==> src/rtl/aiq_steer_if.sv <==
// Dispatch-side bundle between rename, the steering controller and the AIQ banks.
// master drives the rename/bank inputs; slave is the steering controller.
interface aiq_steer_if #(
  parameter int NUM_BANKS = 2,
  parameter int CW        = 4
);
  logic                      in_valid;
  logic                      in_is_arith;
  logic                      ext_stall;
  logic                      if_recall;
  logic [NUM_BANKS-1:0]      bank_issue;
  logic [NUM_BANKS*CW-1:0]   bank_count;
  logic [NUM_BANKS-1:0]      bank_we;
  logic                      dispatch_stall;
  logic                      busy_recover;
  logic [31:0]               stall_cycles;

  modport master (
    output in_valid, in_is_arith, ext_stall, if_recall, bank_issue, bank_count,
    input  bank_we, dispatch_stall, busy_recover, stall_cycles
  );

  modport slave (
    input  in_valid, in_is_arith, ext_stall, if_recall, bank_issue, bank_count,
    output bank_we, dispatch_stall, busy_recover, stall_cycles
  );
endinterface

==> src/rtl/aiq_steer_ctrl.sv <==
// Steers arithmetic dispatch into NUM_BANKS issue-queue banks using per-bank credit counters.
// Define AIQ_STEER_LEAST_OCC_EN to select the least-occupied bank instead of round-robin.
module aiq_steer_ctrl #(
  parameter int NUM_BANKS = 2,
  parameter int BANK_SIZE = 8,
  parameter int CW        = $clog2(BANK_SIZE) + 1
) (
  input logic        clk,
  input logic        reset,
  aiq_steer_if.slave bus
);
  localparam int PW = (NUM_BANKS > 1) ? $clog2(NUM_BANKS) : 1;

  // state  | meaning
  // RUN    | normal dispatch; counters follow writes and issues
  // RECALL | banks apply the flush mask; no dispatch
  // RELOAD | counters load bank_count; no dispatch
  localparam logic [1:0] S_RUN    = 2'd0;
  localparam logic [1:0] S_RECALL = 2'd1;
  localparam logic [1:0] S_RELOAD = 2'd2;

  logic [1:0]           state;
  logic [1:0]           state_nxt;
  logic [CW-1:0]        count [NUM_BANKS];
  logic [PW-1:0]        rr_ptr;
  logic [31:0]          stall_cycles;
  logic [NUM_BANKS-1:0] credit;
  logic                 any_credit;
  logic                 found;
  logic [PW-1:0]        sel;
  logic                 req;
  logic                 run;
  logic                 accept;
  logic [NUM_BANKS-1:0] bank_we;
  logic                 dispatch_stall;

  always_comb begin
    credit = '0;
    for (int b = 0; b < NUM_BANKS; b++)
      credit[b] = (count[b] < CW'(BANK_SIZE));
  end
  assign any_credit = |credit;

`ifdef AIQ_STEER_LEAST_OCC_EN
  logic [CW-1:0] best;
  always_comb begin
    sel   = '0;
    found = 1'b0;
    best  = '0;
    // strict less-than keeps the lowest index on ties
    for (int b = 0; b < NUM_BANKS; b++) begin
      if (credit[b] && (!found || count[b] < best)) begin
        sel   = PW'(b);
        best  = count[b];
        found = 1'b1;
      end
    end
  end
`else
  logic [PW-1:0] idx;
  always_comb begin
    sel   = '0;
    found = 1'b0;
    idx   = '0;
    for (int i = 0; i < NUM_BANKS; i++) begin
      idx = PW'((int'(rr_ptr) + i) % NUM_BANKS);
      if (!found && credit[idx]) begin
        sel   = idx;
        found = 1'b1;
      end
    end
  end
`endif

  assign req    = bus.in_valid & bus.in_is_arith;
  assign run    = (state == S_RUN);
  assign accept = ~reset & req & found & run & ~bus.ext_stall & ~bus.if_recall;

  always_comb begin
    bank_we = '0;
    if (accept) bank_we[sel] = 1'b1;
  end

  assign dispatch_stall = bus.ext_stall |
                          (~reset & req & (~any_credit | ~run | bus.if_recall));

  always_comb begin
    state_nxt = state;
    case (state)
      S_RUN:    if (bus.if_recall) state_nxt = S_RECALL;
      S_RECALL: state_nxt = bus.if_recall ? S_RECALL : S_RELOAD;
      S_RELOAD: state_nxt = bus.if_recall ? S_RECALL : S_RUN;
      default:  state_nxt = S_RUN;
    endcase
  end

  always_ff @(posedge clk) begin
    if (reset) begin
      state        <= S_RUN;
      rr_ptr       <= '0;
      stall_cycles <= '0;
      for (int b = 0; b < NUM_BANKS; b++) count[b] <= '0;
    end else begin
      state <= state_nxt;
      if (dispatch_stall) stall_cycles <= stall_cycles + 32'd1;
      if (accept) rr_ptr <= (sel == PW'(NUM_BANKS - 1)) ? '0 : sel + 1'b1;
      // issues during recovery are ignored; the reload value is authoritative
      for (int b = 0; b < NUM_BANKS; b++) begin
        if (state == S_RELOAD) begin
          count[b] <= bus.bank_count[b*CW +: CW];
        end else if (run) begin
          if (bank_we[b] && !bus.bank_issue[b] && count[b] != CW'(BANK_SIZE))
            count[b] <= count[b] + 1'b1;
          else if (!bank_we[b] && bus.bank_issue[b] && count[b] != '0)
            count[b] <= count[b] - 1'b1;
        end
      end
    end
  end

  assign bus.bank_we        = bank_we;
  assign bus.dispatch_stall = dispatch_stall;
  assign bus.busy_recover   = ~run;
  assign bus.stall_cycles   = stall_cycles;

  for (genvar g = 0; g < NUM_BANKS; g++) begin : g_chk
    a_no_issue_empty: assert property (@(posedge clk) disable iff (reset)
      (run && bus.bank_issue[g] && !bank_we[g]) |-> (count[g] != '0));
    a_no_write_full: assert property (@(posedge clk) disable iff (reset)
      (run && bank_we[g] && !bus.bank_issue[g]) |-> (count[g] != CW'(BANK_SIZE)));
  end
endmodule
==> src/flat_wrapper.sv <==
// flat-port wrapper written by rule: the top's interface ports become plain ports
module aiq_steer_ctrl_flat 
#(
  parameter int NUM_BANKS = 2,
  parameter int BANK_SIZE = 8,
  parameter int CW        = $clog2(BANK_SIZE) + 1
)
  (clk, reset, bus_in_valid, bus_in_is_arith, bus_ext_stall, bus_if_recall, bus_bank_issue, bus_bank_count, bus_bank_we, bus_dispatch_stall, bus_busy_recover, bus_stall_cycles);
  aiq_steer_if #(.NUM_BANKS(NUM_BANKS), .CW(CW)) bus_i ();
  input logic clk;
  input logic reset;
  input wire logic [$bits(bus_i.in_valid)-1:0] bus_in_valid;
  input wire logic [$bits(bus_i.in_is_arith)-1:0] bus_in_is_arith;
  input wire logic [$bits(bus_i.ext_stall)-1:0] bus_ext_stall;
  input wire logic [$bits(bus_i.if_recall)-1:0] bus_if_recall;
  input wire logic [$bits(bus_i.bank_issue)-1:0] bus_bank_issue;
  input wire logic [$bits(bus_i.bank_count)-1:0] bus_bank_count;
  output wire logic [$bits(bus_i.bank_we)-1:0] bus_bank_we;
  output wire logic [$bits(bus_i.dispatch_stall)-1:0] bus_dispatch_stall;
  output wire logic [$bits(bus_i.busy_recover)-1:0] bus_busy_recover;
  output wire logic [$bits(bus_i.stall_cycles)-1:0] bus_stall_cycles;
  assign bus_i.in_valid = bus_in_valid;
  assign bus_i.in_is_arith = bus_in_is_arith;
  assign bus_i.ext_stall = bus_ext_stall;
  assign bus_i.if_recall = bus_if_recall;
  assign bus_i.bank_issue = bus_bank_issue;
  assign bus_i.bank_count = bus_bank_count;
  assign bus_bank_we = bus_i.bank_we;
  assign bus_dispatch_stall = bus_i.dispatch_stall;
  assign bus_busy_recover = bus_i.busy_recover;
  assign bus_stall_cycles = bus_i.stall_cycles;
  aiq_steer_ctrl #(.NUM_BANKS(NUM_BANKS), .BANK_SIZE(BANK_SIZE), .CW(CW)) u_core (.clk(clk), .reset(reset), .bus(bus_i));
endmodule
==> config.mk <==
export PLATFORM = ihp-sg13g2
export DESIGN_NAME = aiq_steer_ctrl_flat
export DESIGN_NICKNAME = d
export VERILOG_FILES = /design/src/rtl/aiq_steer_if.sv /design/src/rtl/aiq_steer_ctrl.sv /design/src/flat_wrapper.sv
export SDC_FILE = /design/constraint.sdc
export NUM_CORES = 1
export LEC_CHECK = 0
export BUFFER_PORTS_ARGS = -buffer_cell sg13g2_buf_2
export CAP_MARGIN = 20
export CORE_ASPECT_RATIO = 0.9
export CORE_MARGIN = 20
export CORE_UTILIZATION = 51
export DETAILED_ROUTE_END_ITERATION = 8
export PLACE_DENSITY = 0.89
export SLEW_MARGIN = 20
export SYNTH_ARGS = -nofsm -noshare
export SYNTH_HDL_FRONTEND = slang
export SYNTH_SLANG_ARGS = --single-unit
==> constraint.sdc <==
create_clock -name clk -period 1.2 [get_ports clk]
set_input_delay 0.12 -clock clk [delete_from_list [all_inputs] [get_ports clk]]
set_output_delay 0.12 -clock clk [all_outputs]
set_load 0.01 [all_outputs]
# After elaboration in Yosys (flattened, before gate mapping)
# Memory sizes are Yosys's and may differ from the RTL's.
# Index checks and enable logic that the tools add are counted.
dict set report totals {
  mem_bits_rw 8
  regBits 35
  output_inout_bits 36
  latch_bits 0
  n_memories 1
  romBits 0
  in_bits 16
  word_cells 111
}
# memory words width rd rd_clocked_by_memory_dff write_ports line
set memory_table {}
lappend memory_table {u_core.count 2 4 2 0 2 aiq_steer_ctrl.sv:24} ;# logic [CW-1:0] count [NUM_BANKS];
dict set report op_classes {
  div 0
  reduce_logical 19
  n_shift 0
  order_cmp 6
  n_eq_ne 5
  n_mux 49
  mul 0
  n_bitwise 21
  addsub 7
}
# cell count
set ops {}
lappend ops {{$mux 1} 38}
lappend ops {{$add 32x1->32 const B} 1}
lappend ops {{$mux 4} 6}
lappend ops {{$logic_and 1x1->1} 10}
lappend ops {{$or 1x1->1} 9}
lappend ops {{$add 4x1->4 const B} 2}
lappend ops {{$lt 4x4->1 const B} 2}
lappend ops {{$ne 4x4->1 const B} 2}
lappend ops {{$reduce_bool 4->1} 2}
lappend ops {{$sub 4x1->4 const B} 2}
lappend ops {{$and 1x1->1} 7}
lappend ops {{$lt 1x2->1 const B} 3}
lappend ops {{$mux 2} 3}
lappend ops {{$pmux 2 s3} 1}
lappend ops {{$logic_not 1->1} 5}
lappend ops {{$not 1->1} 5}
lappend ops {{$add 1x1->1 const B} 2}
lappend ops {{$eq 2x1->1 const B} 1}
lappend ops {{$eq 2x2->1 const B} 1}
lappend ops {{$logic_not 2->1} 1}
lappend ops {{$ne 2x2->1 const B} 1}
lappend ops {{$reduce_or 2->1} 1}
lappend ops {{$demux 1 s1} 1}
lappend ops {{$ge 1x1->1 const B} 1}

# Depth between registers and ports, before layout
# Gate-level depths: netlist (run 1).
# An unclocked memory read counts as a cell.
dict set report depth {
  depth_word 23
  depth_mapped 9
  ltp_nobuf 5
}

# Least setup slack after synthesis (run 1)
# Ideal clock, no wire load.
dict set report synth_path {
  kind {reg2reg}
  from {register u_core.stall_cycles[9], in the netlist u_core.bus.stall_cycles[9]}
  to {register u_core.stall_cycles[31], in the netlist u_core.bus.stall_cycles[31]}
  path_stages_with_launch 7
  path_buffers 1
  arrival_time_ns 1.217
  setup_ns 0.122
  slack_ns -0.139
  t_required_ns 1.078
  synth_period_minus_slack_ns 1.339
  path_cell_list {dfrbpq_1 -> nand3_1 -> nor4_2 -> nand4_1 -> buf_4 -> nor3_1 -> mux2_1}
}
dict set report synth_via {
  elab_chain_cells 1
}
# item line
set synth_lines {}
lappend synth_lines {{start: declaration} aiq_steer_ctrl.sv:26} ;# logic [31:0] stall_cycles;
lappend synth_lines {{start signal: assignment} aiq_steer_ctrl.sv:105} ;# if (dispatch_stall) stall_cycles <= stall_cycles + 32'd1;
lappend synth_lines {{$add 32x1->32} aiq_steer_ctrl.sv:105}
# No other way between the ends.
# A chain may end at the register's enable or synchronous reset.

==> results of run 1 <==
-- where the power goes --
group	total (mW)	switching, mW	internal, mW
sequential	2.04	0.0393	2.00
clock	0.659	0.352	0.307
combinational	0.309	0.169	0.139
-- what timing repair did --
| item | CTS | global route |
|---|---|---|
| hold buffers | 0 | 0 |
| gates resized for setup | 19 | 28 |
| setup endpoints to repair | 21 | 34 |
| setup buffers | 13 | 18 |
| pin swaps | 15 | 25 |
-- cell type report --
class                      count  area share [%]
multi-input combinational    224            38.0
sequential                    43            33.0
timing repair buffer         145            20.6
tie                           43            4.85
clock buffer                  11            2.26
inverter                      11           0.931
clock inverter                 5           0.423
-- synth_stat cells, drive strengths merged, types with 3 or more instances --
library cell and n:
xor2 16, o21ai 21, and3 3, a221oi 4, or3 12, a22oi 3
nor2 35, nand3 20, a21oi 18, dfrbpq 43, nand3b 3, inv 11
and2 7, nand2b 3, and4 3, nor4 13, nand4 15, nor3 9
buf 14, xnor2 4, or4 4, a21o 4, nand2 18, nor2b 5
-- worst max-delay path: stages, from the launching register on --
cell,delay [ns]
dfrbpq_2,0.20
buf_2,0.08
or4_1,0.27
nor4_2,0.19
and4_1,0.20
buf_1,0.10
a21oi_2,0.04
mux2_1,0.14
-- kinds of logic after synthesis --
logic type | count (synthesis) | share of synthesized area (%)
AO/OA/AOI/OAI | 50 | 10.7
XOR/XNOR | 20 | 6.25
buffers and inverters | 26 | 5.07
flip-flops | 43 | 45.3
multiplexers | 2 | 0.781
other | 1 | 0.156
AND/OR/NAND/NOR | 152 | 31.8
-- flip-flops by register name, indices dropped and copies added (netlist names) --
register,flops
u_core.count,8
u_core.state,2
u_core.rr_ptr,1
u_core.bus.stall_cycles,32
-- layer usage --
layer | global-route usage [%] | wire length [µm] | up-vias
Metal5 | 0 | 1 | -
Metal1 | - | - | 1420
Metal2 | 19.7 | 5760 | 1202
Metal3 | 11.1 | 4220 | 86
Metal4 | 0 | 363 | 2
-- metrics by stage --
stage	setup TNS, ns	setup slack, ns
5_1_grt	-3.36	-0.191
3_3_place_gp	-0.470	-0.0452
4_1_cts	-0.607	-0.0527
2_1_floorplan	-0.176	-0.0446
3_5_place_dp	-1.43	-0.128
6_report	-1.20	-0.133
-- worst min path at each step --
stage	cells past startpoint	slack [ns]	start	endpoint
2_1_floorplan	1	0.18	bus_if_recall	u_core.state[1]
3_3_place_gp	3	0.29	bus_bank_count[1]	u_core.count[0][1]
3_5_place_dp	3	0.29	bus_bank_count[1]	u_core.count[0][1]
4_1_cts	3	0.04	bus_bank_count[1]	u_core.count[0][1]
5_1_grt	3	0.04	bus_bank_count[1]	u_core.count[0][1]
6_report	3	0.05	bus_bank_count[1]	u_core.count[0][1]
==> results by group, run 1 <==
Outcome
  • Status: finished, violations left
  • Failing checks: negative setup slack

STA
  • Slew @ Worst Pin: 0.218 ns
  • Final min period: 1.33 ns
  • Slew Viols, Final: 0
  • Tcrit/Tclk final: 111%
  • Hold WS: 0.0456 ns
  • Final Hold Vio Count: 0
  • Max transition margin: 91.3%
  • # setup viols final: 19
  • Final Skew: about 0.0084 ns
  • Unrepaired setup endpoints after global routing: true
  • Worst Slack Setup Final: -0.133 ns
  • Maximum clock rate: 750 MHz
  • Max-fanout violation count: 0

Critical path
  • WS Path Type: register to register
  • Worst Setup EP: u_core.count[1][2]
  • Crit end category: register
  • Worst reg-to-reg setup slack: -0.13 ns
  • Crit path from: u_core.state[0]
  • WP data required: roughly 1.3 ns
  • Reg2reg start: u_core.state[0]
  • Crit path max fanout: 4
  • R2r endpoint: u_core.count[1][2]
  • Worst Setup Start Kind: register
  • Worst reg-to-reg path cell count: 7
  • WP data arrival: ~1.5 ns

Final layout
  • Final Cell Area: between 6000 and 7000 µm²
  • Commonest non-fill, non-tap cell in the layout: buf_1
  • Seq. cell area: 2120 µm²
  • Fillers: 366
  • Final design utilization: 73.7%
  • Final std cells w/o fill: 482
  • Area of the multi-input gates: around 2400 µm²
  • Nets: ~490
  • Share of layout cells above drive strength 1: about a quarter
  • Most frequent cells in the layout: buf_1, buf_2, tiehi
  • Area growth syn-to-layout: 38.4%
  • ANT cells: 0

Hold path
  • HP Class: primary input to register

Die
  • Die X: 141 µm
  • Well Taps: 0
  • Die height: 131 µm
  • Die area: 18400 µm²
  • # IOs: 52
  • Initial core utilization: 53.3%
  • Row Count: 23
  • Area of the core: ~8700 µm²

Power and ir drop
  • Pwr dens: ~470 nW/µm²
  • Peak supply drop: approximately 4900 µV
  • P_leak: 188 nW
  • Final Power: 3.01 mW

Logic synthesis
  • Synth warnings: 1
  • Area leader, netlist: dfrbpq_1
  • Synth Flop Type: dfrbpq_1
  • Area contributors post-synth: dfrbpq_1, nor2_1, xor2_1
  • Mapped Cells: 294
  • Sequential fraction of the synthesis area: between 40% and 50%
  • Seq cells post-synth: 43
  • Mapped cell area: between 4000 and 5000 µm²
  • Average size of a mapped cell: 15.8 µm²
  • Synth top area share: between 40% and 50%
  • Netlist cell types: 33

CTS
  • Clk Latency, worst-skew pair: 0.24 ns
  • CTS root buffer: buf_4
  • Bufs on Longest Clock Path: 2
  • CTS Buf Count: 9
  • Worst-path clk slew: 0.05 ns
  • # clock sinks: 43
  • Htree depth: 3
  • CTS tree: built

GRT
  • Grt total ovfl: 0
  • Vias in the first global route: 2577
  • Initial antenna violation count: 0
  • GRT Total Usage: under 10%
  • Global-route wire length before repair: 15.8 mm
  • Largest net degree at the start of global routing: 9

Job
  • # Max-Cap Violations: 0

Placed design
  • Port Buffers: 51
  • RD Place Congestion: 0.505
  • DP Area: 5820 µm²
  • Cells after DPL: 441
  • HPWL Detailed: 7.58 mm

Drt
  • Post-route DRC: 0
  • Drt pass-1 iters: 4
  • Vias: around 2700
  • Initial DRC count: 204
  • Final wirelength: approximately 10 mm
  • Post-DRT Antenna Nets: 0
  • Via density: ~5.6
  • WL per Instance: 21.5 µm
(Power assumes the default switching activity.)
==> run 2: changes to the inputs <==
--- a/config.mk
+++ b/config.mk
@@ -11,6 +11,7 @@
 export CORE_MARGIN = 20
 export CORE_UTILIZATION = 51
 export DETAILED_ROUTE_END_ITERATION = 8
+export MAX_ROUTING_LAYER = Metal4
 export PLACE_DENSITY = 0.89
 export SLEW_MARGIN = 20
 export SYNTH_ARGS = -nofsm -noshare
==> constraint.sdc (replaced) <==
create_clock -name clk -period 1.2 [get_ports clk]
set_input_delay 0.06 -clock clk [delete_from_list [all_inputs] [get_ports clk]]
set_output_delay 0.06 -clock clk [all_outputs]
set_load 0.01 [all_outputs]
==> run 2 against run 1 <==
Global-route usage is 3.3 points higher. Critical endpoint is now u_core.bus.stall_cycles[18]. The flow still finishes with violations (negative setup slack). First-iteration DRC count is 10% lower. Clock-buffer cell count stayed put.
==> results by group, run 2 (same netlist as run 1, synthesis figures left out) <==
STA
  • Final Hold Vio Count: 0 (unchanged)
  • Max transition margin: 91.9% (+0.62 points)
  • Max-fanout violation count: 0 (unchanged)
  • Tcrit/Tclk final: 110% (-0.93 points)
  • Final Skew: 0.00757 ns (-0.000846 ns)
  • # setup viols final: 26 (+7)
  • Slew @ Worst Pin: 0.203 ns (-0.0155 ns)
  • Final min period: 1.32 ns (-0.0112 ns)
  • Slew Viols, Final: 0 (unchanged)
  • Unrepaired setup endpoints after global routing: true
  • Worst Slack Setup Final: -0.121 ns (+0.0112 ns)
  • Maximum clock rate: 757 MHz (+0.85%)
  • Post-route setup TNS: -1.32 ns (-0.122 ns)

Power and ir drop
  • Pwr dens: 471 nW/µm² (+0.82%)
  • Peak supply drop: 5910 µV (+20%)
  • P_leak: 183 nW (-2.5%)

Final layout
  • Commonest non-fill, non-tap cell in the layout: buf_1
  • Area growth syn-to-layout: 37.3%
  • Most flop-heavy register: u_core.bus.stall_cycles
  • Fillers: 398 (+8.7%)
  • Final std cells w/o fill: 477 (-1.0%)
  • ANT cells: 0 (unchanged)
  • Nets: 488 (-1.0%)
  • Most frequent cells in the layout: buf_1, buf_2, tiehi
  • Top flop regs: u_core.bus.stall_cycles (32), u_core.count (8), u_core.state (2)
  • Share of layout cells above drive strength 1: 25.8% (-0.15 points)
  • Max reg flops: 32 (unchanged)

Drt
  • Initial DRC count: 183 (-10%)
  • Post-route DRC: 0 (unchanged)
  • Vias: 2728 (+0.66%)
  • WL per Instance: 23.2 µm (+8.1%)
  • Drt pass-1 iters: 4 (unchanged)
  • Via density: 5.72 (+1.7%)
  • Final wirelength: 11.1 mm (+6.9%)
  • Post-DRT Antenna Nets: 0 (unchanged)

Die
  • Area of the core: 8720 µm² (unchanged)
  • Well Taps: 0 (unchanged)
  • Die X: 141 µm (unchanged)
  • Initial core utilization: 53.3% (unchanged)
  • # IOs: 52 (unchanged)
  • Die area: 18400 µm² (unchanged)
  • Die height: 131 µm (unchanged)
  • Row Count: 23 (unchanged)

Critical path
  • WS Path Type: register to register
  • Crit path max fanout: 8 (+4)
  • Worst Setup Start Kind: register
  • WP data required: 1.31 ns (about the same)
  • WP data arrival: 1.43 ns (-0.02 ns)
  • Crit end category: register

CTS
  • Worst-path clk slew: 0.05 ns (about the same)
  • CTS Buf Count: 9 (unchanged)
  • CTS root buffer: buf_4
  • Bufs on Longest Clock Path: 2 (unchanged)
  • CTS tree: built
  • Clk Latency, worst-skew pair: 0.24 ns (about the same)
  • # clock sinks: 43 (unchanged)
  • Htree depth: 3 (unchanged)

Placed design
  • Port Buffers: 51 (unchanged)
  • Cells after DPL: 434 (-1.6%)
  • RD Place Congestion: 0.625 (+24%)
  • HPWL Detailed: 7.78 mm (+2.6%)

GRT
  • Global-route wire length before repair: 16.2 mm (+2.4%)
  • Initial antenna violation count: 0 (unchanged)
  • Largest net degree at the start of global routing: 9 (unchanged)
  • Vias in the first global route: 2661 (+3.3%)
  • GRT Total Usage: 10.7% (+3.3 points)
  • Grt total ovfl: 0 (unchanged)

Outcome
  • Status: finished, violations left
  • Failing checks: negative setup slack

Job
  • # Max-Cap Violations: 0 (unchanged)

Hold path
  • HP Class: primary input to register
## run 2: cell types whose count changed in the layout (fill, tap and decap cells not counted), moves of 2 or more
| cell | delta |
|---|---|
| a21oi_1 | +3 |
| a21oi_2 | -3 |
| buf_1 | -7 |
| buf_2 | -2 |
| buf_4 | +2 |
| dlygate4sd3_1 | +2 |
## run 2: worst paths after layout
| kind | from | end | slack (ns) | cells after the start |
|---|---|---|---|---|
| worst min register to register | u_core.rr_ptr | u_core.rr_ptr | 0.33 | 2 |
| worst max register to register | u_core.bus.stall_cycles[3] | u_core.bus.stall_cycles[18] | -0.12 | 7 |
| worst max-delay path | u_core.bus.stall_cycles[3] | u_core.bus.stall_cycles[18] | -0.12 | 7 |
| worst min-delay path | bus_bank_count[0] | u_core.count[0][0] | 0.04 | 3 |
## run 2: layout make-up
class | count | area (µm²) | share of cell area (%)
Clock buffer | 11 | 145 | 2.27
Clock inverter | 5 | 27.2 | 0.426
Inverter | 11 | 59.9 | 0.938
Multi-Input combinational cell | 224 | 2420 | 38.0
Sequential cell | 43 | 2120 | 33.2
Tie cell | 43 | 312 | 4.89
Timing Repair Buffer | 140 | 1290 | 20.3
## run 2: per-layer routing
metal | GRT usage [%] | vias to the layer above | wire length [µm]
Metal5 | - | - | 0
Metal4 | 0.126 | 0 | 571
Metal3 | 10.5 | 118 | 4080
Metal2 | 21.7 | 1205 | 6410
Metal1 | - | 1405 | -
## run 2: where the power goes
part,internal (mW),switching [mW],total (mW)
logic,0.139,0.161,0.300
clock network,0.307,0.356,0.663
registers,2.00,0.0465,2.05
## run 2: repair_timing
| action | CTS | global route |
|---|---|---|
| hold buffers | 2 | 0 |
| endpoints found under the hold margin | 3 | 0 |
| setup buffers | 15 | 12 |
| endpoints found under the setup margin | 25 | 37 |
| gates resized for setup | 18 | 24 |
| pin swaps | 18 | 22 |
## run 2: worst max-delay path, stage by stage (launching register included)
cell and delay, ns:
dfrbpq_2 0.20, nand4_1 0.15, nor4_2 0.20, buf_1 0.15, nand3_1 0.14, buf_4 0.14, or3_1 0.15, a21oi_2 0.07
## run 2: stage by stage
step                setup slack (ns)  hold WS [ns]  area (µm²)  utilization, %  power, mW
finish                        -0.121        0.0372        6380            73.2       3.01
global route                  -0.201        0.0181        6380            73.2       3.11
CTS                          -0.0511        0.0201        6150            70.5       2.99
detailed placement           -0.0758         0.229        5760            66.0       2.33
global placement             -0.0312         0.225        5760            66.0       2.32
floorplan                    -0.0446         0.120        4970               -       2.23
==> run 3: changes to the inputs <==
==> constraint.sdc (replaced) <==
create_clock -name clk -period 1.2 [get_ports clk]
set_input_delay 0.06 -clock clk [delete_from_list [all_inputs] [get_ports clk]]
set_output_delay 0.06 -clock clk [all_outputs]
set_load 0.02 [all_outputs]
==> run 3 against run 2 <==
The flow still finishes with violations (negative setup slack). Routed wire length down 2.3%. Die area is the same. Power up 1.7%. Clock power about the same. Largest power group unchanged. Sequential power barely moved. Clock skew is 0.0036 ns higher. First-iteration DRC count fell by 6.0%. Critical path depth decreased by 1. Core utilization up 1.6 points. Sequential cell count is the same. Sequential share of layout area shrank 0.61 points. Combinational power is 15% higher. Largest cell class unchanged.
==> results by group, run 3 (same netlist as run 1, synthesis figures left out) <==
GRT
  • Largest net degree at the start of global routing: 9 (unchanged)
  • Global-route wire length before repair: 16.0 mm (-0.71%)
  • Vias in the first global route: 2640 (-0.79%)
  • Initial antenna violation count: 0 (unchanged)
  • GRT Total Usage: 10.6% (-0.11 points)
  • Grt total ovfl: 0 (unchanged)

Final layout
  • Max reg flops: 32 (unchanged)
  • Area growth syn-to-layout: 40.2%
  • Seq. cell area: 2130 µm² (+0.26%)
  • Commonest non-fill, non-tap cell in the layout: buf_1
  • Fillers: 388 (-2.5%)
  • ANT cells: 0 (unchanged)
  • Area of the multi-input gates: 2420 µm² (-0.22%)
  • Final design utilization: 74.7% (+1.6 points)
  • Most frequent cells in the layout: buf_1, buf_2, tiehi
  • Top flop regs: u_core.bus.stall_cycles (32), u_core.count (8), u_core.state (2)
  • Share of layout cells above drive strength 1: 25.4% (-0.37 points)
  • Most flop-heavy register: u_core.bus.stall_cycles
  • Nets: 491 (+0.61%)

Hold path
  • Worst hold stages: 3 (unchanged)
  • WHS Endpoint: u_core.count[1][3]
  • HP Class: primary input to register
  • Hold path startpoint: bus_bank_count[7]

STA
  • # setup viols final: 26 (unchanged)
  • Final min period: 1.28 ns (-0.0405 ns)
  • Final Skew: 0.0112 ns (+0.00362 ns)
  • Hold WS: 0.0461 ns (+0.00894 ns)
  • Tcrit/Tclk final: 107% (-3.4 points)
  • Maximum clock rate: 781 MHz (+3.2%)
  • Slew @ Worst Pin: 0.220 ns (+0.0176 ns)
  • Unrepaired setup endpoints after global routing: true
  • Worst Slack Setup Final: -0.0809 ns (+0.0405 ns)
  • Final Hold Vio Count: 0 (unchanged)
  • Slew Viols, Final: 0 (unchanged)
  • Max transition margin: 91.2% (-0.70 points)
  • Max-fanout violation count: 0 (unchanged)

Job
  • # Max-Cap Violations: 0 (unchanged)

Die
  • Die X: 141 µm (unchanged)
  • # IOs: 52 (unchanged)
  • Initial core utilization: 53.3% (unchanged)
  • Die area: 18400 µm² (unchanged)
  • Die height: 131 µm (unchanged)
  • Well Taps: 0 (unchanged)
  • Area of the core: 8720 µm² (unchanged)
  • Row Count: 23 (unchanged)

Outcome
  • Failing checks: negative setup slack
  • Status: finished, violations left

CTS
  • Worst-path clk slew: 0.05 ns (about the same)
  • Bufs on Longest Clock Path: 2 (unchanged)
  • # clock sinks: 43 (unchanged)
  • CTS Buf Count: 9 (unchanged)
  • CTS tree: built
  • Htree depth: 3 (unchanged)
  • Clk Latency, worst-skew pair: 0.24 ns (about the same)
  • CTS root buffer: buf_4

Critical path
  • Worst reg-to-reg path cell count: 6 (-1)
  • Crit end category: register
  • R2r endpoint: u_core.count[1][3]
  • Reg2reg start: u_core.state[1]
  • WP data arrival: 1.38 ns (-0.05 ns)
  • WS Path Type: register to register
  • Worst Setup Start Kind: register
  • Worst reg-to-reg setup slack: -0.08 ns (+0.04 ns)
  • Crit path max fanout: 4 (-4)
  • WP data required: 1.29 ns (-0.02 ns)

Power and ir drop
  • P_leak: 181 nW (-1.3%)
  • Peak supply drop: 4430 µV (-25%)
  • Pwr dens: 469 nW/µm² (-0.40%)

Drt
  • Post-DRT Antenna Nets: 0 (unchanged)
  • Metal3 routed wirelength: 4.25 mm (+4.1%)
  • Metal4 wire len: 728 µm (+27%)
  • Uppermost layer routed: Metal4
  • WL Metal2: 5.83 mm (-9.0%)
  • Drt pass-1 iters: 4 (unchanged)
  • Initial DRC count: 172 (-6.0%)
  • WL per Instance: 22.5 µm (-2.9%)
  • Vias: 2777 (+1.8%)
  • Via density: 5.79 (+1.2%)
  • Final wirelength: 10.8 mm (-2.3%)
  • Post-route DRC: 0 (unchanged)

Placed design
  • HPWL Detailed: 7.70 mm (-1.0%)
  • RD Place Congestion: 0.642 (+2.8%)
  • Port Buffers: 51 (unchanged)
[run 3: worst max-delay path by stage]
| stage | startpoint | end | slack, ns | cells after the start |
|---|---|---|---|---|
| CTS | u_core.bus.stall_cycles[8] | u_core.bus.stall_cycles[28] | -0.04 | 7 |
| global placement | u_core.state[1] | u_core.count[1][3] | -0.008 | 5 |
| global route | u_core.bus.stall_cycles[11] | u_core.bus.stall_cycles[25] | -0.17 | 7 |
| floorplan | u_core.bus.stall_cycles[1] | u_core.bus.stall_cycles[30] | -0.07 | 7 |
| finish | u_core.state[1] | u_core.count[1][3] | -0.08 | 6 |
| detailed placement | u_core.state[1] | u_core.count[1][3] | -0.08 | 5 |
[run 3: where the power goes]
part           switching [mW]  internal (mW)  total (mW)
Combinational           0.180          0.166       0.346
Sequential             0.0506           2.00        2.05
Clock                   0.356          0.307       0.664
[run 3: layout make-up]
cell class | instances | area share, %
Multi-Input combinational cell | 224 | 37.1
Sequential cell | 43 | 32.6
Timing Repair Buffer | 143 | 21.9
Tie cell | 43 | 4.79
Clock buffer | 11 | 2.23
Inverter | 11 | 0.918
Clock inverter | 5 | 0.417
[run 3: routing by layer]
metal / GRT usage [%] / vias up
Metal5: - / -
Metal4: 0.151 / 0
Metal3: 11.4 / 134
Metal2: 20.1 / 1228
Metal1: - / 1415
[run 3: critical path, stage by stage (launching register included)]
cell and delay [ns]:
dfrbpq_2 0.21, buf_1 0.07, or4_1 0.24, nor4_2 0.17, and4_1 0.19, a221oi_1 0.10
nor4_2 0.15
[run 3: metrics by stage]
stage          instance area (µm²)  std cells  power [mW]  worst slack (ns)  TNS [ns]
2_1_floorplan                 4980        336        2.24           -0.0731    -0.424
3_3_place_gp                  5770        437        2.32          -0.00819   -0.0127
3_5_place_dp                  5770        437        2.33           -0.0777    -0.746
4_1_cts                       6190        469        3.01           -0.0440    -0.254
5_1_grt                       6520        480        3.16            -0.171     -3.96
6_report                      6520        480        3.06           -0.0809    -0.938
[run 3: repair_timing]
action                                 CTS  global route
setup endpoints to repair               30            40
endpoints found under the hold margin    3             0
pin swaps                               20            28
setup buffers                           12            12
hold buffers                             4             0
resized for setup                       16            33
